The PDK used here is IHP SG13G2 with a modified .lib file: the timing, capacitance and power values were changed, while the .lef, .gds and wire RC files are unchanged. All results below are for the modified .lib, and differ from what the original PDK gives.

==> src/rtl/boot_pkg.sv <==
// Shared constants for the UART boot loader: start byte, protocol FSM encoding,
// byte-index width and the running checksum helper.
package boot_pkg;

  localparam logic [7:0] START_BYTE = 8'hA5;
  localparam int         BYTE_IDX_W = 2;

  localparam logic [2:0] S_IDLE = 3'd0;
  localparam logic [2:0] S_LEN0 = 3'd1;
  localparam logic [2:0] S_LEN1 = 3'd2;
  localparam logic [2:0] S_DATA = 3'd3;
  localparam logic [2:0] S_CSUM = 3'd4;
  localparam logic [2:0] S_DONE = 3'd5;
  localparam logic [2:0] S_ERR  = 3'd6;

  typedef enum logic [2:0] {
    ST_IDLE = S_IDLE,
    ST_LEN0 = S_LEN0,
    ST_LEN1 = S_LEN1,
    ST_DATA = S_DATA,
    ST_CSUM = S_CSUM,
    ST_DONE = S_DONE,
    ST_ERR  = S_ERR
  } boot_state_e;

  function automatic logic [7:0] csum_update(input logic [7:0] acc, input logic [7:0] b);
    return acc ^ b;
  endfunction

endpackage

==> src/rtl/uart_boot_loader_uart_rx.sv <==
// 8N1 UART receiver: 2-FF synchroniser, mid-bit sampling, one-cycle byte_valid
// or frame_err pulse after the stop-bit sample.
module uart_rx #(
  parameter int CLKS_PER_BIT = 434
) (
  input  logic       clk,
  input  logic       resetn,
  input  logic       rxd,
  output logic       byte_valid,
  output logic [7:0] byte_data,
  output logic       frame_err
);

  localparam int CNT_W = $clog2(CLKS_PER_BIT + 1);
  localparam logic [CNT_W-1:0] HALF_M1 = CNT_W'(CLKS_PER_BIT / 2 - 1);
  localparam logic [CNT_W-1:0] FULL_M1 = CNT_W'(CLKS_PER_BIT - 1);

  typedef enum logic [1:0] {
    RX_IDLE  = 2'd0,
    RX_START = 2'd1,
    RX_DATA  = 2'd2,
    RX_STOP  = 2'd3
  } rx_state_e;

  rx_state_e        state_r, state_nx;
  logic [2:0]       sync_r;
  logic [CNT_W-1:0] cnt_r, cnt_nx;
  logic [2:0]       bit_r, bit_nx;
  logic [7:0]       shift_r, shift_nx;
  logic [7:0]       data_r, data_nx;
  logic             valid_r, valid_nx;
  logic             ferr_r, ferr_nx;
  logic             rx_s, fall_s;

  // sync_r[1] is the synchronised line, sync_r[2] its previous value
  assign rx_s   = sync_r[1];
  assign fall_s = sync_r[2] & ~sync_r[1];

  // Synchroniser and receiver state registers
  always_ff @(posedge clk) begin
    if (!resetn) begin
      sync_r  <= 3'b111;
      state_r <= RX_IDLE;
      cnt_r   <= {CNT_W{1'b0}};
      bit_r   <= 3'd0;
      shift_r <= 8'h00;
      data_r  <= 8'h00;
      valid_r <= 1'b0;
      ferr_r  <= 1'b0;
    end else begin
      sync_r  <= {sync_r[1:0], rxd};
      state_r <= state_nx;
      cnt_r   <= cnt_nx;
      bit_r   <= bit_nx;
      shift_r <= shift_nx;
      data_r  <= data_nx;
      valid_r <= valid_nx;
      ferr_r  <= ferr_nx;
    end
  end

  // Bit timing and framing
  always_comb begin
    state_nx = state_r;
    cnt_nx   = cnt_r;
    bit_nx   = bit_r;
    shift_nx = shift_r;
    data_nx  = data_r;
    valid_nx = 1'b0;
    ferr_nx  = 1'b0;
    case (state_r)
      RX_IDLE: begin
        cnt_nx = {CNT_W{1'b0}};
        bit_nx = 3'd0;
        if (fall_s) state_nx = RX_START;
        else        state_nx = RX_IDLE;
      end
      RX_START: begin
        if (cnt_r == HALF_M1) begin
          cnt_nx = {CNT_W{1'b0}};
          // a start bit that is high again at mid-bit was a glitch
          if (!rx_s) state_nx = RX_DATA;
          else       state_nx = RX_IDLE;
        end else begin
          cnt_nx = cnt_r + CNT_W'(1);
        end
      end
      RX_DATA: begin
        if (cnt_r == FULL_M1) begin
          cnt_nx   = {CNT_W{1'b0}};
          shift_nx = {rx_s, shift_r[7:1]};
          bit_nx   = bit_r + 3'd1;
          if (bit_r == 3'd7) state_nx = RX_STOP;
          else               state_nx = RX_DATA;
        end else begin
          cnt_nx = cnt_r + CNT_W'(1);
        end
      end
      RX_STOP: begin
        if (cnt_r == FULL_M1) begin
          cnt_nx   = {CNT_W{1'b0}};
          state_nx = RX_IDLE;
          if (rx_s) begin
            valid_nx = 1'b1;
            data_nx  = shift_r;
          end else begin
            ferr_nx = 1'b1;
          end
        end else begin
          cnt_nx = cnt_r + CNT_W'(1);
        end
      end
      default: state_nx = RX_IDLE;
    endcase
  end

  assign byte_valid = valid_r;
  assign byte_data  = data_r;
  assign frame_err  = ferr_r;

endmodule

==> src/rtl/uart_boot_loader.sv <==
// Serial image loader: parses A5|LEN|words[|CSUM] frames from UART and writes memory.
// Optional trailing XOR checksum enabled by defining BOOT_CHECKSUM_EN.
module uart_boot_loader
  import boot_pkg::*;
#(
  parameter int          CLKS_PER_BIT = 434,
  parameter logic [31:0] BASE_ADDR    = 32'h0,
  parameter int          MAX_WORDS    = 1024
) (
  input  logic        clk,
  input  logic        resetn,
  input  logic        rxd,
  output logic        wmem,
  output logic [31:0] addr,
  output logic [31:0] wdata,
  output logic        busy,
  output logic        err,
  output logic        cpu_run
);

  localparam int          WIDX_W  = $clog2(MAX_WORDS + 1);
  localparam logic [15:0] MAX_LEN = 16'(MAX_WORDS);
`ifdef BOOT_CHECKSUM_EN
  localparam boot_state_e ST_TAIL = ST_CSUM;
`else
  localparam boot_state_e ST_TAIL = ST_DONE;
`endif

  logic                  byte_valid, frame_err;
  logic [7:0]            byte_data;
  boot_state_e           state_r, state_nx;
  logic [7:0]            len_lo_r, len_lo_nx;
  logic [15:0]           len_r, len_nx, len_s;
  logic [BYTE_IDX_W-1:0] byte_idx_r, byte_idx_nx;
  logic [WIDX_W-1:0]     word_idx_r, word_idx_nx, word_idx_inc_s;
  logic [31:0]           wdata_r, wdata_nx, addr_r, addr_nx;
  logic                  wmem_r, wmem_nx, busy_r, busy_nx;
  logic                  err_r, err_nx, cpu_run_r, cpu_run_nx;
  logic                  start_s;

  uart_rx #(.CLKS_PER_BIT(CLKS_PER_BIT)) u_rx (
    .clk       (clk),
    .resetn    (resetn),
    .rxd       (rxd),
    .byte_valid(byte_valid),
    .byte_data (byte_data),
    .frame_err (frame_err)
  );

  assign start_s        = byte_valid && (byte_data == START_BYTE);
  assign len_s          = {byte_data, len_lo_r};
  assign word_idx_inc_s = word_idx_r + WIDX_W'(1);

`ifdef BOOT_CHECKSUM_EN
  logic [7:0] csum_r;

  // XOR of every data byte since the last accepted start byte
  always_ff @(posedge clk) begin
    if (!resetn) begin
      csum_r <= 8'h00;
    end else if (start_s && (state_r == ST_IDLE || state_r == ST_ERR)) begin
      csum_r <= 8'h00;
    end else if (state_r == ST_DATA && byte_valid) begin
      csum_r <= csum_update(csum_r, byte_data);
    end else begin
      csum_r <= csum_r;
    end
  end
`endif

  // Protocol state and registered outputs
  always_ff @(posedge clk) begin
    if (!resetn) begin
      state_r    <= ST_IDLE;
      len_lo_r   <= 8'h00;
      len_r      <= 16'h0000;
      byte_idx_r <= {BYTE_IDX_W{1'b0}};
      word_idx_r <= {WIDX_W{1'b0}};
      wdata_r    <= 32'h0;
      addr_r     <= BASE_ADDR;
      wmem_r     <= 1'b0;
      busy_r     <= 1'b0;
      err_r      <= 1'b0;
      cpu_run_r  <= 1'b0;
    end else begin
      state_r    <= state_nx;
      len_lo_r   <= len_lo_nx;
      len_r      <= len_nx;
      byte_idx_r <= byte_idx_nx;
      word_idx_r <= word_idx_nx;
      wdata_r    <= wdata_nx;
      addr_r     <= addr_nx;
      wmem_r     <= wmem_nx;
      busy_r     <= busy_nx;
      err_r      <= err_nx;
      cpu_run_r  <= cpu_run_nx;
    end
  end

  // Frame parsing, word assembly and write generation
  always_comb begin
    state_nx    = state_r;
    len_lo_nx   = len_lo_r;
    len_nx      = len_r;
    byte_idx_nx = byte_idx_r;
    word_idx_nx = word_idx_r;
    wdata_nx    = wdata_r;
    addr_nx     = addr_r;
    wmem_nx     = 1'b0;
    case (state_r)
      ST_IDLE: begin
        if (start_s) state_nx = ST_LEN0;
        else         state_nx = ST_IDLE;
      end
      ST_LEN0: begin
        if (frame_err) begin
          state_nx = ST_ERR;
        end else if (byte_valid) begin
          len_lo_nx = byte_data;
          state_nx  = ST_LEN1;
        end else begin
          state_nx = ST_LEN0;
        end
      end
      ST_LEN1: begin
        if (frame_err) begin
          state_nx = ST_ERR;
        end else if (byte_valid) begin
          len_nx      = len_s;
          byte_idx_nx = {BYTE_IDX_W{1'b0}};
          word_idx_nx = {WIDX_W{1'b0}};
          if (len_s > MAX_LEN)       state_nx = ST_ERR;
          else if (len_s == 16'h0)   state_nx = ST_TAIL;
          else                       state_nx = ST_DATA;
        end else begin
          state_nx = ST_LEN1;
        end
      end
      ST_DATA: begin
        if (frame_err) begin
          state_nx = ST_ERR;
        end else if (byte_valid) begin
          wdata_nx[{byte_idx_r, 3'b000} +: 8] = byte_data;
          byte_idx_nx = byte_idx_r + BYTE_IDX_W'(1);
          if (&byte_idx_r) begin
            wmem_nx     = 1'b1;
            addr_nx     = BASE_ADDR + 32'({word_idx_r, 2'b00});
            word_idx_nx = word_idx_inc_s;
            if (16'(word_idx_inc_s) == len_r) state_nx = ST_TAIL;
            else                              state_nx = ST_DATA;
          end else begin
            state_nx = ST_DATA;
          end
        end else begin
          state_nx = ST_DATA;
        end
      end
      ST_CSUM: begin
`ifdef BOOT_CHECKSUM_EN
        if (frame_err)       state_nx = ST_ERR;
        else if (byte_valid) state_nx = (byte_data == csum_r) ? ST_DONE : ST_ERR;
        else                 state_nx = ST_CSUM;
`else
        state_nx = ST_DONE;
`endif
      end
      ST_DONE: state_nx = ST_DONE;
      ST_ERR: begin
        // a fresh start byte resynchronises and clears the error
        if (start_s) state_nx = ST_LEN0;
        else         state_nx = ST_ERR;
      end
      default: state_nx = ST_IDLE;
    endcase
    busy_nx    = (state_nx == ST_LEN0) || (state_nx == ST_LEN1) ||
                 (state_nx == ST_DATA) || (state_nx == ST_CSUM);
    err_nx     = (state_nx == ST_ERR);
    cpu_run_nx = (state_nx == ST_DONE);
  end

  assign wmem    = wmem_r;
  assign addr    = addr_r;
  assign wdata   = wdata_r;
  assign busy    = busy_r;
  assign err     = err_r;
  assign cpu_run = cpu_run_r;

endmodule

==> config.mk <==
export PLATFORM = ihp-sg13g2
export DESIGN_NAME = uart_boot_loader
export DESIGN_NICKNAME = d
export VERILOG_FILES = /design/src/rtl/boot_pkg.sv /design/src/rtl/uart_boot_loader_uart_rx.sv /design/src/rtl/uart_boot_loader.sv
export SDC_FILE = /design/constraint.sdc
export NUM_CORES = 1
export LEC_CHECK = 0
export ABC_AREA = 1
export BUFFER_PORTS_ARGS = -buffer_cell sg13g2_buf_2
export CAP_MARGIN = 20
export CORE_MARGIN = 20
export CORE_UTILIZATION = 35
export CTS_CLUSTER_DIAMETER = 120
export DETAILED_ROUTE_END_ITERATION = 12
export GPL_ROUTABILITY_DRIVEN = 1
export LIB_FILES = /design/modified/sg13g2_stdcell_typ_1p20V_25C.lib
export SLEW_MARGIN = 20
export SYNTH_ARGS = -nofsm -noshare
export SYNTH_HDL_FRONTEND = slang
export SYNTH_SLANG_ARGS = --single-unit
export TNS_END_PERCENT = 1
==> constraint.sdc <==
create_clock -name clk -period 1.9 [get_ports clk]
set_clock_uncertainty 0.15 [all_clocks]
set_input_delay 0.38 -clock clk [delete_from_list [all_inputs] [get_ports clk]]
set_output_delay 0.38 -clock clk [all_outputs]
set_load 0.05 [all_outputs]
==> ihp-sg13g2_excerpts/config.mk <==
# Excerpt of ihp-sg13g2/config.mk
# A value set with ?= is a default, which the design's own settings replace.
export DONT_USE_CELLS += \
sg13g2_lgcp_1 \
sg13g2_sighold \
sg13g2_slgcp_1 \
sg13g2_dfrbp_2
export IO_PLACER_V ?= Metal2
export IO_PLACER_H ?= Metal3
export CORE_MARGIN ?= 17.5
export PLACE_DENSITY ?= 0.65
export MIN_ROUTING_LAYER    ?= Metal2
export MAX_ROUTING_LAYER    ?= Metal5
==> ihp-sg13g2_excerpts/tech.lef <==
# Excerpt of ihp-sg13g2/lef/sg13g2_tech.lef
LAYER Metal2
  TYPE ROUTING ;
  DIRECTION VERTICAL ;
  PITCH 0.48 ;
  WIDTH 0.20 ;
END Metal2
LAYER Metal3
  TYPE ROUTING ;
  DIRECTION HORIZONTAL ;
  PITCH 0.42 ;
  WIDTH 0.20 ;
END Metal3
LAYER Metal4
  TYPE ROUTING ;
  DIRECTION VERTICAL ;
  PITCH 0.48 ;
  WIDTH 0.20 ;
END Metal4
LAYER Metal5
  TYPE ROUTING ;
  DIRECTION HORIZONTAL ;
  PITCH 0.42 ;
  WIDTH 0.20 ;
END Metal5
# Excerpt of ihp-sg13g2/lef/sg13g2_stdcell.lef
SITE CoreSite
  CLASS CORE ;
  SIZE 0.48 BY 3.78 ;
END CoreSite
==> ihp-sg13g2_excerpts/setRC.tcl <==
# Excerpt of ihp-sg13g2/setRC.tcl
# Resistance in kohm and capacitance in pF, per um of wire. Final timing uses extracted values instead.
set_layer_rc -layer Metal2 -resistance 2.53519E-03 -capacitance 1.69121E-04
set_layer_rc -layer Metal3 -resistance 1.54329E-03 -capacitance 1.82832E-04
set_layer_rc -layer Metal4 -resistance 6.31424E-04 -capacitance 1.66454E-04
set_layer_rc -layer Metal5 -resistance 6.84051E-04 -capacitance 8.57431E-05
set_wire_rc -signal -resistance 2.07259E-03 -capacitance 1.73072E-04
set_wire_rc -clock -resistance 2.48603E-03 -capacitance 1.44812E-04
==> ihp-sg13g2_excerpts/modified/cells.lib <==
/* modified .lib (not the original values) */
/* Excerpt of the modified library that the flow read. It holds, for a selection of cell families,
   the type with the most instances after synthesis (run 1). It also covers part of the worst setup
   path after synthesis (run 1). Delay tables are given for some arcs of that path, cut to the rows
   and columns near its slews and loads. Of an arc's conditions, only those that set its delay on
   the path are kept. The other tables are samples, cut to their first index points. Everything else
   is left out. */
/* /design/modified/sg13g2_stdcell_typ_1p20V_25C.lib (modified) */
library (sg13g2_stdcell_typ_1p20V_25C) {
  delay_model : table_lookup;
  capacitive_load_unit (1,pf);
  leakage_power_unit : "1pW";
  time_unit : "1ns";
  voltage_unit : "1V";
  nom_voltage : 1.2;
  power_lut_template (POWER_7x7ds1) {
    variable_1 : input_transition_time;
    variable_2 : total_output_net_capacitance;
  }
  lu_table_template (TIMING_DELAY_7x7ds1) {
    variable_1 : input_net_transition;
    variable_2 : total_output_net_capacitance;
  }
  power_lut_template (passive_POWER_7x1ds1) {
    variable_1 : input_transition_time;
  }
  cell (sg13g2_a21oi_1) {
    area : 9.072;
    cell_leakage_power : 178.584;
    pin (Y) {
      direction : "output";
      function : "!((A1*A2)+B1)";
      timing () {
        related_pin : "A1";
        timing_sense : negative_unate;
        timing_type : combinational;
        cell_rise (TIMING_DELAY_7x7ds1) {
          index_1 ("0.0186, 0.0966, 0.174");
          index_2 ("0.001, 0.0234");
          values ( \
            "0.0591069, 0.225166", \
            "0.0915362, 0.266064", \
            "0.109288, 0.30045" \
          );
        }
      }
    }
    pin (A1) {
      direction : "input";
      capacitance : 0.00280295;
    }
    pin (A2) {
      direction : "input";
      capacitance : 0.00283603;
    }
    pin (B1) {
      direction : "input";
      capacitance : 0.00267681;
    }
  }
  cell (sg13g2_and2_1) {
    area : 9.072;
    cell_leakage_power : 206.415;
    pin (X) {
      direction : "output";
      function : "(A*B)";
      timing () {
        related_pin : "A";
        timing_sense : positive_unate;
        timing_type : combinational;
        cell_rise (TIMING_DELAY_7x7ds1) {
          index_1 ("0.0186, 0.0966, 0.174");
          index_2 ("0.001, 0.0234");
          values ( \
            "0.0470712, 0.0959082", \
            "0.0699259, 0.119454", \
            "0.0849238, 0.135038" \
          );
        }
      }
    }
    pin (A) {
      direction : "input";
      capacitance : 0.00345788;
    }
    pin (B) {
      direction : "input";
      capacitance : 0.00344912;
    }
  }
  cell (sg13g2_buf_1) {
    area : 7.2576;
    cell_leakage_power : 124.658;
    pin (X) {
      direction : "output";
      function : "A";
      timing () {
        related_pin : "A";
        timing_sense : positive_unate;
        timing_type : combinational;
        cell_rise (TIMING_DELAY_7x7ds1) {
          index_1 ("0.0186, 0.0966");
          index_2 ("0.001, 0.0234");
          values ( \
            "0.0487069, 0.113009", \
            "0.0813148, 0.146243" \
          );
        }
      }
    }
    pin (A) {
      direction : "input";
      capacitance : 0.00305558;
    }
  }
  cell (sg13g2_dfrbpq_1) {
    area : 48.9888;
    cell_leakage_power : 821.931;
    pin (Q) {
      direction : "output";
      function : "IQ";
      timing () {
        related_pin : "CLK";
        timing_sense : non_unate;
        timing_type : rising_edge;
        cell_rise (TIMING_DELAY_7x7ds1) {
          index_1 ("0.0186, 0.0966");
          index_2 ("0.001, 0.0234");
          values ( \
            "0.192264, 0.272514", \
            "0.238476, 0.319433" \
          );
        }
      }
    }
    pin (CLK) {
      direction : "input";
      capacitance : 0.00365598;
      internal_power () {
        rise_power (passive_POWER_7x1ds1) {
          index_1 ("0.0186, 0.0966, 0.174");
          values ( \
            "0.0114887, 0.0110869, 0.0111144" \
          );
        }
      }
    }
    pin (D) {
      direction : "input";
      capacitance : 0.0018739;
    }
    pin (RESET_B) {
      direction : "input";
      capacitance : 0.00671439;
    }
    ff (IQ,IQN) {
      clear : "RESET_B'";
      clocked_on : "CLK";
      next_state : "D";
    }
  }
  cell (sg13g2_inv_1) {
    area : 5.4432;
    cell_leakage_power : 102.065;
    pin (Y) {
      direction : "output";
      function : "!(A)";
      timing () {
        related_pin : "A";
        timing_sense : negative_unate;
        timing_type : combinational;
        cell_rise (TIMING_DELAY_7x7ds1) {
          index_1 ("0.0186, 0.0966, 0.174");
          index_2 ("0.001, 0.0234, 0.039");
          values ( \
            "0.0207703, 0.0857459, 0.129418", \
            "0.0402317, 0.128653, 0.174065", \
            "0.0499539, 0.16264, 0.213349" \
          );
        }
      }
      internal_power () {
        related_pin : "A";
        rise_power (POWER_7x7ds1) {
          index_1 ("0.0186, 0.0966");
          index_2 ("0.001, 0.0234, 0.039");
          values ( \
            "0.00126025, 0.0016206, 0.00161564", \
            "0.00125987, 0.00142001, 0.00148363" \
          );
        }
      }
    }
    pin (A) {
      direction : "input";
      capacitance : 0.00384238;
    }
  }
  cell (sg13g2_nand2_1) {
    area : 7.2576;
    cell_leakage_power : 101.557;
    pin (Y) {
      direction : "output";
      function : "!(A*B)";
    }
    pin (A) {
      direction : "input";
      capacitance : 0.00294365;
    }
    pin (B) {
      direction : "input";
      capacitance : 0.00303768;
    }
  }
  cell (sg13g2_nand2_2) {
    area : 10.8864;
    pin (Y) {
      direction : "output";
      function : "!(A*B)";
      timing () {
        related_pin : "A";
        timing_sense : negative_unate;
        timing_type : combinational;
        cell_fall (TIMING_DELAY_7x7ds1) {
          index_1 ("0.0186, 0.0966, 0.174");
          index_2 ("0.001, 0.0468, 0.078");
          values ( \
            "0.0344212, 0.159324, 0.241781", \
            "0.0603436, 0.210657, 0.294117", \
            "0.0749697, 0.255245, 0.343825" \
          );
        }
      }
    }
    pin (A) {
      direction : "input";
      capacitance : 0.00570345;
    }
    pin (B) {
      direction : "input";
      capacitance : 0.00582739;
    }
  }
  cell (sg13g2_nor2_1) {
    area : 7.2576;
    cell_leakage_power : 85.4112;
    pin (Y) {
      direction : "output";
      function : "!(A+B)";
      internal_power () {
        related_pin : "B";
        rise_power (POWER_7x7ds1) {
          index_1 ("0.0186, 0.0966");
          index_2 ("0.001, 0.0234");
          values ( \
            "0.00141704, 0.00168208", \
            "0.00136412, 0.0015214" \
          );
        }
      }
    }
    pin (A) {
      direction : "input";
      capacitance : 0.00301027;
    }
    pin (B) {
      direction : "input";
      capacitance : 0.00288987;
    }
  }
  cell (sg13g2_nor2_2) {
    area : 10.8864;
    pin (Y) {
      direction : "output";
      function : "!(A+B)";
      timing () {
        related_pin : "B";
        timing_sense : negative_unate;
        timing_type : combinational;
        cell_rise (TIMING_DELAY_7x7ds1) {
          index_1 ("0.0186, 0.0966");
          index_2 ("0.001, 0.0234");
          values ( \
            "0.0248487, 0.0794538", \
            "0.0412679, 0.106594" \
          );
        }
      }
    }
    pin (A) {
      direction : "input";
      capacitance : 0.00574529;
    }
    pin (B) {
      direction : "input";
      capacitance : 0.00554828;
    }
  }
  cell (sg13g2_nor2b_2) {
    area : 12.7008;
    pin (Y) {
      direction : "output";
      function : "!(A+!B_N)";
      timing () {
        related_pin : "B_N";
        timing_sense : positive_unate;
        timing_type : combinational;
        cell_rise (TIMING_DELAY_7x7ds1) {
          index_1 ("0.0186, 0.0966, 0.174");
          index_2 ("0.001, 0.0468, 0.078");
          values ( \
            "0.0628458, 0.171186, 0.243024", \
            "0.0932672, 0.201702, 0.273768", \
            "0.113464, 0.222533, 0.294571" \
          );
        }
      }
    }
    pin (A) {
      direction : "input";
      capacitance : 0.00561493;
    }
    pin (B_N) {
      direction : "input";
      capacitance : 0.00265367;
    }
  }
  cell (sg13g2_nor3_2) {
    area : 16.3296;
    pin (Y) {
      direction : "output";
      function : "!(A+B+C)";
      timing () {
        related_pin : "B";
        timing_sense : negative_unate;
        timing_type : combinational;
        cell_rise (TIMING_DELAY_7x7ds1) {
          index_1 ("0.0186, 0.0966");
          index_2 ("0.001, 0.0468");
          values ( \
            "0.051758, 0.215516", \
            "0.0713949, 0.23879" \
          );
        }
      }
    }
    pin (A) {
      direction : "input";
      capacitance : 0.00570209;
    }
    pin (B) {
      direction : "input";
      capacitance : 0.00569428;
    }
    pin (C) {
      direction : "input";
      capacitance : 0.00551613;
    }
  }
  cell (sg13g2_o21ai_1) {
    area : 9.072;
    cell_leakage_power : 205.157;
    pin (Y) {
      direction : "output";
      function : "!((A1+A2)*B1)";
      timing () {
        related_pin : "A1";
        timing_sense : negative_unate;
        timing_type : combinational;
        cell_rise (TIMING_DELAY_7x7ds1) {
          index_1 ("0.0186, 0.0966");
          index_2 ("0.001, 0.0234, 0.039");
          values ( \
            "0.0661731, 0.221391, 0.327674", \
            "0.0943948, 0.253472, 0.360035" \
          );
        }
      }
    }
    pin (A1) {
      direction : "input";
      capacitance : 0.00401214;
    }
    pin (A2) {
      direction : "input";
      capacitance : 0.00397531;
    }
    pin (B1) {
      direction : "input";
      capacitance : 0.00381946;
    }
  }
  cell (sg13g2_tiehi) {
    area : 7.2576;
    cell_leakage_power : 93.4864;
    pin (L_HI) {
      direction : "output";
      function : "1";
    }
  }
  cell (sg13g2_xnor2_1) {
    area : 14.5152;
    cell_leakage_power : 331.104;
    pin (Y) {
      direction : "output";
      function : "!(A^B)";
    }
    pin (A) {
      direction : "input";
      capacitance : 0.00612775;
    }
    pin (B) {
      direction : "input";
      capacitance : 0.00554626;
    }
  }
  cell (sg13g2_xor2_1) {
    area : 14.5152;
    pin (X) {
      direction : "output";
      function : "(A^B)";
      timing () {
        related_pin : "B";
        timing_sense : positive_unate;
        timing_type : combinational;
        when : "!A";
        cell_fall (TIMING_DELAY_7x7ds1) {
          index_1 ("0.0186, 0.0966");
          index_2 ("0.001, 0.0234, 0.039");
          values ( \
            "0.0882513, 0.154645, 0.193003", \
            "0.122274, 0.190242, 0.228928" \
          );
        }
      }
    }
    pin (A) {
      direction : "input";
      capacitance : 0.00626234;
    }
    pin (B) {
      direction : "input";
      capacitance : 0.00559781;
    }
  }
}
The following results are with the modified .lib, not the original.
Word-level counts from Yosys, hierarchy flattened:

Cells that the tools add are included.

* register bits after elaboration: 122
* latch bits: 0
* memory bits (writable): 0
* ROM bits: 0
* input port bits: 3
* output and inout port bits: 68
* memories kept: 0

* $add $sub $neg: 5
* $mul: 0
* div/mod/pow operators: 0
* magnitude comparators: 1
* eq/ne operators: 28
* shift-type cells: 2
* muxes and demuxes: 40
* bitwise gates (word level): 6
* reduce and logical (&&, ||, !) cells: 24

Operators by type and width (count)
* $mux 11: 5
* $mux 3: 11
* $bwmux 32: 1
* $shift 8x7->32 const A: 1
* $shiftx 8x7->32: 1
* $pmux 9 s3: 1
* $pmux 11 s2: 1
* $eq 3x3->1 const B: 7
* $mux 2: 9
* $mux 9: 2
* $pmux 3 s6: 1
* $reduce_and 3->1: 6
* $eq 11x16->1: 1
* $gt 16x11->1 const B: 1
* $logic_not 16->1: 1
* $eq 3x2->1 const B: 4
* $add 11x1->11 const B: 1
* $ne 2x1->1 const B: 5
* $reduce_and 5->1: 2
* $add 9x1->9 const B: 1
* $eq 9x8->1 const B: 1
* $eq 9x9->1 const B: 1
* $eq 8x8->1 const B: 1
* $pmux 2 s4: 1
* other kinds (21): 40

Longest topological paths before layout:

Gate-level depths: netlist (run 1).

* word-level depth: 11
* mapped depth: 19
* depth with buffers taken out: 19

By module:

Synthesis (run 1) repeated with hierarchy kept, for this count alone.

* cells, all modules: 744
* area total of the unflattened synthesis: 11014.9 µm²

Modules (own cells, without submodules)
* uart_boot_loader: instances 1, cells each 537, area each 7883.3 µm²
* uart_rx: instances 1, cells each 207, area each 3131.6 µm²

Least setup slack after synthesis (run 1):

Ideal clock, no wire load.

* kind: reg-to-reg
* start: register word_idx_r[0]
* end: register busy_r, in the netlist busy
* library setup time: 142 ps
* arrival: 1315 ps
* data required time: 1608 ps
* slack: 292 ps
* stages on the path, launching flop included: 13
* cells stage by stage: dfrbpq_1 nand2_2 nor4_2 nand3_1 nor4_2 nor2_2 xor2_1 nor3_2 and2_1 nor2_2 nor2_2 nor2b_2 nor2_2

* longest elaborated chain between the ends: 11
* elaborated cells between the ends (all ways): 14
* classes of those cells: 1 x add/sub; 5 x eq/ne; 5 x mux; 3 x reduce/logical

RTL lines
* from (decl): RTL line uart_boot_loader.sv:35 `logic [WIDX_W-1:0] word_idx_r, word_idx_nx, word_idx_inc_s;`
* from (signal assigned): RTL line uart_boot_loader.sv:78 `word_idx_r <= {WIDX_W{1'b0}};`
* from (signal assigned): RTL line uart_boot_loader.sv:90 `word_idx_r <= word_idx_nx;`
* $add 11x1->11 (*): RTL line uart_boot_loader.sv:52 `assign word_idx_inc_s = word_idx_r + WIDX_W'(1);`
* $eq 11x16->1 (*): RTL line uart_boot_loader.sv:149 `if (16'(word_idx_inc_s) == len_r) state_nx = ST_TAIL;`
* $mux 3 (*): RTL line uart_boot_loader.sv:149
* $mux 3 (*): RTL line uart_boot_loader.sv:145 `if (&byte_idx_r) begin`
* $mux 3 (*): RTL line uart_boot_loader.sv:142 `end else if (byte_valid) begin`
* $mux 3 (*): RTL line uart_boot_loader.sv:140 `if (frame_err) begin`
* $pmux 3 s6 (*): RTL line uart_boot_loader.sv:110 `case (state_r)`
* $eq 3x1->1 or $eq 3x2->1 (tied branches): RTL line uart_boot_loader.sv:175 `busy_nx = (state_nx == ST_LEN0) || (state_nx == ST_LEN1) ||`
* $logic_or 1x1->1 (2 in series): RTL line uart_boot_loader.sv:175
* $logic_or 1x1->1 (*): RTL line uart_boot_loader.sv:176 `(state_nx == ST_DATA) || (state_nx == ST_CSUM);`
* to (signal assigned): RTL line uart_boot_loader.sv:94 `busy_r <= busy_nx;`
* to (decl): RTL line uart_boot_loader.sv:37 `logic wmem_r, wmem_nx, busy_r, busy_nx;`

Mark *: on every way between the ends. The rest lies on a longest branch, timed or not.
A chain may end at the register's enable or synchronous reset.

Worst setup path after layout (run 1):

Same ends and word-level chain as after synthesis.

Use of the excerpt's cells after synthesis (run 1):

Instances and area
* nor2_1: count 235, area 1705.5 µm²
* dfrbpq_1: count 122, area 5976.6 µm²
* inv_1: count 84, area 457.2 µm²
* buf_1: count 38, area 275.8 µm²
* a21oi_1: count 24, area 217.7 µm²
* nand2_1: count 19, area 137.9 µm²
* nor2_2: count 7, area 76.2 µm²
* nor2b_2: count 6, area 76.2 µm²
* nand2_2: count 5, area 54.4 µm²
* nor3_2: count 4, area 65.3 µm²
* and2_1: count 4, area 36.3 µm²
* o21ai_1: count 4, area 36.3 µm²
* xnor2_1: count 3, area 43.5 µm²
* xor2_1: count 1, area 14.5 µm²
* tiehi: count 1, area 7.3 µm²
* other types (14): count 166, area 1603.6 µm²
* total: count 723, area 10784.5 µm²

Slew, load and delay along the worst setup path after synthesis (run 1):

Ideal clock, no wire load.

* kind: reg-to-reg
* clock arrival at the launching flip-flop: 0.0000 ns

Arc by arc
* dfrbpq_1: arc CLK->Q, edges rise->rise, input transition 0.0000 ns, load capacitance 0.0232 pF, arc delay 0.2608 ns, output arrival 0.2608 ns
* nand2_2: arc A->Y, edges rise->fall, input transition 0.1261 ns, load capacitance 0.0135 pF, arc delay 0.1099 ns, output arrival 0.3707 ns
* nor4_2: arc D->Y, edges fall->rise, input transition 0.0854 ns, load capacitance 0.0119 pF, arc delay 0.1195 ns, output arrival 0.4902 ns
* nand3_1: arc A->Y, edges rise->fall, input transition 0.1322 ns, load capacitance 0.0106 pF, arc delay 0.1788 ns, output arrival 0.6690 ns
* nor4_2: arc D->Y, edges fall->rise, input transition 0.1554 ns, load capacitance 0.0116 pF, arc delay 0.1332 ns, output arrival 0.8022 ns
* nor2_2: arc A->Y, edges rise->fall, input transition 0.1373 ns, load capacitance 0.0082 pF, arc delay 0.0581 ns, output arrival 0.8604 ns
* xor2_1: arc B->X, edges fall->fall, input transition 0.0370 ns, load capacitance 0.0057 pF, arc delay 0.1103 ns, output arrival 0.9706 ns
* nor3_2: arc B->Y, edges fall->rise, input transition 0.0629 ns, load capacitance 0.0092 pF, arc delay 0.0927 ns, output arrival 1.0633 ns
* and2_1: arc A->X, edges rise->rise, input transition 0.0796 ns, load capacitance 0.0057 pF, arc delay 0.0753 ns, output arrival 1.1386 ns
* nor2_2: arc B->Y, edges rise->fall, input transition 0.0274 ns, load capacitance 0.0054 pF, arc delay 0.0222 ns, output arrival 1.1609 ns
* nor2_2: arc B->Y, edges fall->rise, input transition 0.0218 ns, load capacitance 0.0092 pF, arc delay 0.0456 ns, output arrival 1.2065 ns
* nor2b_2: arc B_N->Y, edges rise->rise, input transition 0.0453 ns, load capacitance 0.0057 pF, arc delay 0.0844 ns, output arrival 1.2909 ns
* nor2_2: arc A->Y, edges rise->fall, input transition 0.0361 ns, load capacitance 0.0019 pF, arc delay 0.0244 ns, output arrival 1.3153 ns

* arrival: 1.3153 ns
* data required time: 1.6077 ns
* slack: 0.2924 ns

The following results are with the modified .lib, not the original.
==> results.json, run 1 <==
{
  "clkTransAtPathRegs_ps": 20,
  "antenna_left": 0,
  "endpoint_kind": "register",
  "numCtsBuffers": 49,
  "yosysSeqAreaShare": 0.554,
  "whs_path_depth": 1,
  "cp_cell_sequence": "nand2_2, nor4_2, nand3_1, buf_2, nor4_2, nor2_2, xor2_1, nor3_2, and2_1, nor2_2, nor2_2, nor2b_2, nor2_2",
  "drt_iter0_drc": 168,
  "crit_top_cell": "nor2_2",
  "dp_hpwl_um": 14800,
  "antenna_found_initial": 0,
  "rsz0062_at_grt": "true",
  "viasPerCell": 4.98,
  "dpl_cell_area_um2": 12300,
  "synth.avg_cell_area_um2": 14.9,
  "yosysTopAreaCellShare": 0.554,
  "grt_first_pass_wirelength_um": 31200,
  "cts_tree": "done",
  "dr_wl_metal4_um": 460,
  "r2r_end": "busy",
  "post-route-drc-count": 0,
  "finalCritPeriodShare": 0.957,
  "wl_metal3_um": 8110,
  "crit_required_ps": 2010,
  "grt_start_max_net_pins": 17,
  "hold_end": "u_rx.cnt_r[0]",
  "synth_area_um2": 10800,
  "outcome": "finished, violations left",
  "fin_area_um2": 13900,
  "cp_num_buf_inv": 1,
  "slowest_stage": "dfrbpq_2",
  "wl_per_cell_um": 20.1,
  "final_nets": 974,
  "synth_area_leaders": "dfrbpq_1 (55%), nor2_1 (16%), nor3_1 (9.1%)",
  "crit_arrival_ps": 1930,
  "leakagePower_nw": 1660,
  "final_layout_size_suffix_gt1_frac": 0.137,
  "timing_hold_violations_final": 0,
  "cap_viol_max_count": 0,
  "synthFlopType": "dfrbpq_1",
  "firstDrtPassIters": 6,
  "grt-ovfl-total": 0,
  "drv_fanout": 1,
  "antennaDiodeCount": 0,
  "place_congestion": 0.480,
  "crit_family": "simple AND/OR/NAND/NOR gates",
  "dieHeight_um": 216,
  "syn_to_final_growth_pct": 28.5,
  "grt_pass1_vias": 5061,
  "synth_seq_cells": 122,
  "clk_path_buf_depth": 3,
  "clockRootBuffer": "buf_8",
  "core_um2": 29800,
  "peakVddDrop_mv": 12.2,
  "hold-worst-slack_ps": 179,
  "synth_cell_types": 29,
  "path_class": "register to register",
  "cts.sinks": 122,
  "n_tap_cell": 0,
  "relSlewSlack": 0.885,
  "rows": 45,
  "vias": 4860,
  "r2r_start": "word_idx_r[0]",
  "worstHoldPathType": "register to register",
  "reg2reg_depth": 13,
  "track_usage": 0.0580,
  "syn_inst": 723,
  "start_kind": "register",
  "min_period_ps": 1820,
  "min-delay-start": "u_rx.cnt_r[0]",
  "max_stage_delay_ps": 240,
  "slew_violations": 0,
  "yosys_warnings": 1,
  "fmax_mhz": 550,
  "setup_viol": 0,
  "die-area_um2": 46500,
  "power_density_nw_per_um2": 478,
  "path_max_fanout": 3,
  "start_util": 0.362,
  "h-tree-depth": 5,
  "die_width_um": 216,
  "insertion_delay_ps": 410,
  "metal2Wirelength_um": 11000,
  "wl_um": 19600,
  "violations": "max-fanout violations",
  "fin_util": 0.465,
  "reg2reg_slack_ps": 80,
  "boundaryPins": 71,
  "io_buffers": 49,
  "yosysTopAreaCell": "dfrbpq_1",
  "tightest_slew_ps": 289
}
==> stage by stage <==
step,TNS [ps],total power [mW],std cells,setup slack [ps]
after floorplan,0,3.78,864,292
after global routing,-56.5,6.81,975,-47.2
after CTS,0,6.65,971,35.5
final,0,6.62,975,82.5
after global placement,0,3.79,915,141
after detailed placement,0,3.79,915,91.3
==> timing repair <==
item	4_1_cts	5_1_grt
endpoints found under the setup margin	0	5
resized for setup	0	4
endpoints found under the hold margin	1	0
setup buffers	0	4
hold buffers	1	0
==> worst max-delay path by stage <==
stage	start	end	slack [ps]	cells after the start
floorplan	word_idx_r[0]	busy	290	12
finish	word_idx_r[0]	busy	80	13
detailed placement	word_idx_r[0]	busy	90	12
global route	word_idx_r[0]	busy	-50	14
CTS	word_idx_r[0]	busy	40	12
global placement	word_idx_r[0]	busy	140	12
==> state kept, by name, summed over array words and instances, names as in the netlist, 2 cells and up <==
register,cells
u_rx.byte_data,8
len_r,16
u_rx.state_r,2
u_rx.bit_r,3
byte_idx_r,2
len_lo_r,8
u_rx.shift_r,8
addr,11
u_rx.cnt_r,9
state_r,3
word_idx_r,11
u_rx.sync_r,3
wdata,32
==> final cells by class <==
type / instances / area, um^2
fill: 1813 / 15900
sequential: 122 / 5980
multi-input combinational: 468 / 3980
clock buffer: 49 / 1500
tie: 143 / 1040
timing repair buffer: 101 / 846
inverter: 86 / 475
clock inverter: 6 / 32.7
==> worst register-to-register path, delay by kind of cell (launching register included) <==
family	cells	stage delay (ps)
xor gates and xnor gates	1	120
buffers and inverters	1	130
DFF	1	240
and+or+nand+nor	11	1030
==> cells in the mapped netlist (4+ instances only) <==
cell      instances
nor2b_1          11
nor2_2            7
buf_2             7
inv_1            84
nand3_1           8
nand2_1          19
and2_1            4
nor2b_2           6
nor4_1            8
a21oi_1          24
nand2_2           5
nor4_2            4
nor3_2            4
dfrbpq_1        122
buf_1            38
nor3_1          108
a22oi_1           8
o21ai_1           4
nor2_1          235
==> metal layers <==
metal   part of all wire  vias to the layer above  global-route usage
Metal1                 -                     2749                   -
Metal2              0.56                     2053               0.146
Metal3              0.41                       58              0.0906
Metal4             0.023                        0             0.00163
Metal5                 0                        -                   0
==> where the power goes <==
group / switching, mW / internal [mW]
combinational: 0.125 / 0.0137
clock: 1.21 / 1.64
sequential: 0.00556 / 3.63
total: 1.34 / 5.28
==> kinds of logic (layout without fill, tap and decap cells) <==
group,after synthesis,count (layout),share of synthesized area
AO/OA/AOI/OAI,37,37,0.0329
XOR/XNOR,4,4,0.00538
buffers and inverters,131,242,0.0755
flip-flops,122,122,0.554
other,2,143,0.00135
AND/OR/NAND/NOR,427,427,0.331
==> layout by cell type (no fill, tap or decap), types with 4 or more instances in the layout <==
cell / n
nor4_2: 4
tiehi: 122
nor4_1: 8
nand3_1: 8
buf_2: 53
nand2_1: 19
buf_16: 16
buf_8: 33
nor2b_2: 6
nor3_2: 4
buf_1: 46
tielo: 21
nor2_1: 235
a21oi_1: 24
nor2b_1: 11
inv_1: 90
dfrbpq_1: 119
nand2_2: 5
nor2_2: 7
o21ai_1: 4
nor3_1: 108
and2_1: 4
a22oi_1: 8
No activity file was read; power rests on OpenSTA's default activity.
==> run 2: changes to the inputs <==
--- a/config.mk
+++ b/config.mk
@@ -14,6 +14,7 @@
 export DETAILED_ROUTE_END_ITERATION = 12
 export GPL_ROUTABILITY_DRIVEN = 1
 export LIB_FILES = /design/modified/sg13g2_stdcell_typ_1p20V_25C.lib
+export PLACE_DENSITY = 0.52
 export SLEW_MARGIN = 20
 export SYNTH_ARGS = -nofsm -noshare
 export SYNTH_HDL_FRONTEND = slang
The following results are with the modified .lib, not the original.
==> run 2 against run 1 <==
  * The run still ends with max-fanout violations unresolved
  * Setup slack better by 40 ps
  * Power is 0.39% higher
  * Sequential share of layout area is 0.11 points higher
  * Global-route usage grew 0.26 points
  * Fmax grew 2.3%
  * Via count fell by 1.5%
  * Final cell count fell by 0.31%
  * Critical endpoint unchanged
  * Largest cell class unchanged
  * Largest power group unchanged
==> results.json, run 2 (synthesized netlist as in run 1, its figures left out) <==
{
  "boundaryPins": 71,
  "min_period_ps": 1780,
  "grt_start_max_net_pins": 17,
  "violations": "max-fanout violations",
  "start_kind": "register",
  "fin_area_um2": 13800,
  "die-area_um2": 46500,
  "io_buffers": 49,
  "dp_cells": 917,
  "final_layout_size_suffix_gt1_frac": 0.136,
  "rows": 45,
  "tightest_slew_ps": 294,
  "drv_fanout": 1,
  "crit_arrival_ps": 1890,
  "grt_pass1_vias": 5145,
  "start_util": 0.362,
  "firstDrtPassIters": 4,
  "peakVddDrop_mv": 5.45,
  "final_common_cell": "nor2_1",
  "path_class": "register to register",
  "vias": 4787,
  "drt_iter0_drc": 201,
  "core_um2": 29800,
  "numCtsBuffers": 49,
  "clkTransAtPathRegs_ps": 30,
  "n_tap_cell": 0,
  "outcome": "finished, violations left",
  "dp_hpwl_um": 15100,
  "power_density_nw_per_um2": 481,
  "finalCritPeriodShare": 0.935,
  "cts_tree": "done",
  "rsz0062_at_grt": "true",
  "h-tree-depth": 5,
  "antenna_left": 0,
  "cts.sinks": 122,
  "final_nets": 971,
  "relSlewSlack": 0.883,
  "wl_um": 20100,
  "endpoint_kind": "register",
  "antenna_found_initial": 0,
  "clk_path_buf_depth": 3,
  "hold-worst-slack_ps": 41.6,
  "dieHeight_um": 216,
  "place_congestion": 0.475,
  "fin_tns_setup_ps": 0,
  "final_cell_mix": "nor2_1 (235), tiehi (122), dfrbpq_1 (120), nor3_1 (108), inv_1 (90)",
  "wl_per_cell_um": 20.7,
  "total_power_mw": 6.64,
  "antennaDiodeCount": 0,
  "path_max_fanout": 6,
  "cap_viol_max_count": 0,
  "clockRootBuffer": "buf_8",
  "viasPerCell": 4.92,
  "setup_viol": 0,
  "setup_ws_ps": 123,
  "crit_required_ps": 2020,
  "grt_first_pass_wirelength_um": 32100,
  "syn_to_final_growth_pct": 28.1,
  "dpl_cell_area_um2": 12300,
  "insertion_delay_ps": 410,
  "track_usage": 0.0606,
  "grt-ovfl-total": 0,
  "worstHoldPathType": "primary input to register",
  "fin_util": 0.464,
  "timing_hold_violations_final": 0,
  "dpl_worst_slack_ps": 78.2,
  "die_width_um": 216,
  "slew_violations": 0,
  "fmax_mhz": 563,
  "post-route-drc-count": 0,
  "stdcell_count": 972,
  "largest_reg_flops": 32,
  "leakagePower_nw": 1650
}
## run 2: worst max-delay path, stage by stage (launching register included)
cell and delay (ps):
dfrbpq_2 260, nand2_2 110, nor4_2 140, nand3_1 250, nor4_2 170, nor2_2 70, xor2_1 120, nor3_2 100
and2_1 80, nor2_2 20, nor2_2 50, nor2b_2 90, nor2_2 30
## run 2: report_power, final
part           total (mW)  internal (mW)  switching [mW]
logic               0.138         0.0134           0.125
registers            3.63           3.63         0.00570
clock network        2.87           1.64            1.24
## run 2: final cells by class
class / instances / area [um^2]
Tie cell: 143 / 1040
Clock buffer: 49 / 1500
Multi-Input combinational cell: 468 / 3980
Fill cell: 1833 / 16000
Inverter: 86 / 475
Clock inverter: 6 / 32.7
Timing Repair Buffer: 98 / 806
Sequential cell: 122 / 5980
## run 2: path summary, 6_finish.rpt
kind	cells after the start	slack [ps]	to	from
min	2	40	u_rx.sync_r[0]	rxd
min reg2reg	2	180	u_rx.cnt_r[2]	u_rx.cnt_r[2]
max	12	120	busy	word_idx_r[0]
max reg2reg	12	120	busy	word_idx_r[0]
## run 2: what timing repair did
item	in CTS	in global routing
endpoints found under the setup margin	0	4
hold buffers	0	0
setup buffers	0	0
resized for setup	0	3
## run 2: per-layer routing
metal,wire (um),vias up,track usage
Metal5,3,-,0
Metal4,234,2,0.000288
Metal3,8370,32,0.0978
Metal2,11500,2018,0.150
Metal1,-,2735,-
==> run 3: changes to the inputs <==
--- a/config.mk
+++ b/config.mk
@@ -14,7 +14,7 @@
 export DETAILED_ROUTE_END_ITERATION = 12
 export GPL_ROUTABILITY_DRIVEN = 1
 export LIB_FILES = /design/modified/sg13g2_stdcell_typ_1p20V_25C.lib
-export PLACE_DENSITY = 0.52
+export PLACE_DENSITY = 0.65
 export SLEW_MARGIN = 20
 export SYNTH_ARGS = -nofsm -noshare
 export SYNTH_HDL_FRONTEND = slang
==> constraint.sdc (replaced) <==
create_clock -name clk -period 2 [get_ports clk]
set_clock_uncertainty 0.15 [all_clocks]
set_input_delay 0.4 -clock clk [delete_from_list [all_inputs] [get_ports clk]]
set_output_delay 0.4 -clock clk [all_outputs]
set_load 0.05 [all_outputs]
The following results are with the modified .lib, not the original.
==> run 3 against run 2 <==
  * The flow still finishes with violations (max-fanout violations)
  * Power down 5.3%
  * Global-route usage down 0.27 points
  * Die area unchanged
  * Fmax down 2.6%
  * Clock power down 6%
  * Routed wire length down 3.2%
  * Sequential share of layout area up 0.071 points
  * Sequential power down 5%
  * Combinational power down 5%
  * Setup slack better by 52 ps
==> results.json, run 3 (synthesized netlist as in run 1, its figures left out) <==
{
  "cts_resized": 0,
  "startpoint": "word_idx_r[0]",
  "hold_buffers": 0,
  "drv_fanout": 1,
  "place_congestion": 0.482,
  "crit_required_ps": 2110,
  "path_class": "register to register",
  "track_usage": 0.0579,
  "die-area_um2": 46500,
  "finalCritPeriodShare": 0.912,
  "start_util": 0.362,
  "antennaDiodeCount": 0,
  "power_density_nw_per_um2": 456,
  "dpl_worst_slack_ps": 202,
  "reg2reg_slack_ps": 180,
  "final_nets": 968,
  "reg2reg_depth": 12,
  "post-route-drc-count": 0,
  "fin_tns_setup_ps": 0,
  "n_tap_cell": 0,
  "dpl_cell_area_um2": 12300,
  "wl_per_cell_um": 20.1,
  "crit_arrival_ps": 1940,
  "wl_um": 19400,
  "r2r_end": "busy",
  "grt_start_max_net_pins": 17,
  "clockRootBuffer": "buf_8",
  "largest_reg_flops": 32,
  "boundaryPins": 71,
  "leakagePower_nw": 1660,
  "worstHoldPathType": "primary input to register",
  "setup_viol": 0,
  "slowest_stage": "dfrbpq_1",
  "cts_setup_buffers": 0,
  "vias": 4858,
  "viasPerCell": 5.01,
  "peakVddDrop_mv": 9.97,
  "timing_hold_violations_final": 0,
  "rsz0062_at_grt": "false",
  "fin_area_um2": 13800,
  "start_kind": "register",
  "tightest_slew_ps": 306,
  "clkTransAtPathRegs_ps": 20,
  "slew_violations": 0,
  "grt-ovfl-total": 0,
  "h-tree-depth": 5,
  "grt_pass1_vias": 5120,
  "setup.worst_path.end": "busy",
  "final_cell_mix": "nor2_1 (235), dfrbpq_1 (122), tiehi (122), nor3_1 (108), inv_1 (90)",
  "clk_path_buf_depth": 3,
  "numCtsBuffers": 49,
  "setup_ws_ps": 175,
  "antenna_left": 0,
  "fillers": 1816,
  "syn_to_final_growth_pct": 27.8,
  "core_um2": 29800,
  "min_period_ps": 1820,
  "cap_viol_max_count": 0,
  "violations": "max-fanout violations",
  "endpoint_kind": "register",
  "grt_first_pass_wirelength_um": 31400,
  "die_width_um": 216,
  "outcome": "finished, violations left",
  "final_common_cell": "nor2_1",
  "cts.sinks": 122,
  "firstDrtPassIters": 4,
  "fmax_mhz": 548,
  "crit_top_cell": "nor2_2",
  "cp_cell_sequence": "nand2_2, nor4_2, nand3_1, nor4_2, nor2_2, xor2_1, nor3_2, and2_1, nor2_2, nor2_2, nor2b_2, nor2_2",
  "io_buffers": 49,
  "dieHeight_um": 216,
  "relSlewSlack": 0.878,
  "dp_hpwl_um": 14700,
  "cts_tree": "done",
  "max_stage_delay_ps": 300,
  "r2r_start": "word_idx_r[0]",
  "rows": 45,
  "antenna_found_initial": 0,
  "insertion_delay_ps": 400,
  "final_layout_size_suffix_gt1_frac": 0.132,
  "path_max_fanout": 6,
  "drt_iter0_drc": 191
}
-- run 3: cell count changes in the layout (fill, tap and decap cells not counted) --
cell / before / now
nand2_1: 18 / 19
dfrbpq_1: 120 / 122
buf_1: 46 / 44
nand2_2: 6 / 5
buf_2: 52 / 51
dfrbpq_2: 2 / 0
-- run 3: power breakdown --
group	internal (mW)	switching [mW]	total, mW
logic	0.0124	0.119	0.131
registers	3.44	0.00537	3.45
clock network	1.55	1.16	2.71
total	5.01	1.28	6.29
-- run 3: layout make-up --
cell class / count / area (um^2) / share of cell area
repair buffers: 95 / 782 / 0.0567
flip-flops and latches: 122 / 5980 / 0.433
multi-input cells: 468 / 3980 / 0.289
inverters: 86 / 475 / 0.0345
tie cells: 143 / 1040 / 0.0753
clock buffers: 49 / 1500 / 0.109
clock inverters: 6 / 32.7 / 0.00237
-- run 3: how the worst min path moves through the flow --
stage | startpoint | end | slack [ps] | cells past startpoint
floorplan | u_rx.cnt_r[0] | u_rx.cnt_r[0] | 150 | 1
global placement | wdata[11] | wdata[11] | 170 | 2
detailed placement | u_rx.shift_r[0] | u_rx.shift_r[0] | 170 | 2
CTS | rxd | u_rx.sync_r[0] | 20 | 2
global route | rxd | u_rx.sync_r[0] | 10 | 2
finish | rxd | u_rx.sync_r[0] | 40 | 2
-- run 3: stage by stage --
stage	std cells	hold slack, ps	power, mW	utilization
floorplan	864	155	3.59	-
global placement	914	172	3.60	0.411
detailed placement	914	174	3.60	0.411
CTS	969	16.4	6.33	0.463
global route	969	11.0	6.47	0.463
finish	969	36.9	6.29	0.463
-- run 3: metal layers --
metal   GRT usage  vias to the layer above  wire length, um
Metal1          -                     2728                -
Metal4   0.000480                        0              264
Metal3     0.0934                       52             8220
Metal5          0                        -                0
Metal2      0.143                     2078            11000
-- run 3: worst max-delay path, delay by kind of cell (launching register included) --
kind	cells	cell delay, ps
simple gates	11	1120
flops	1	300
xor+xnor	1	110
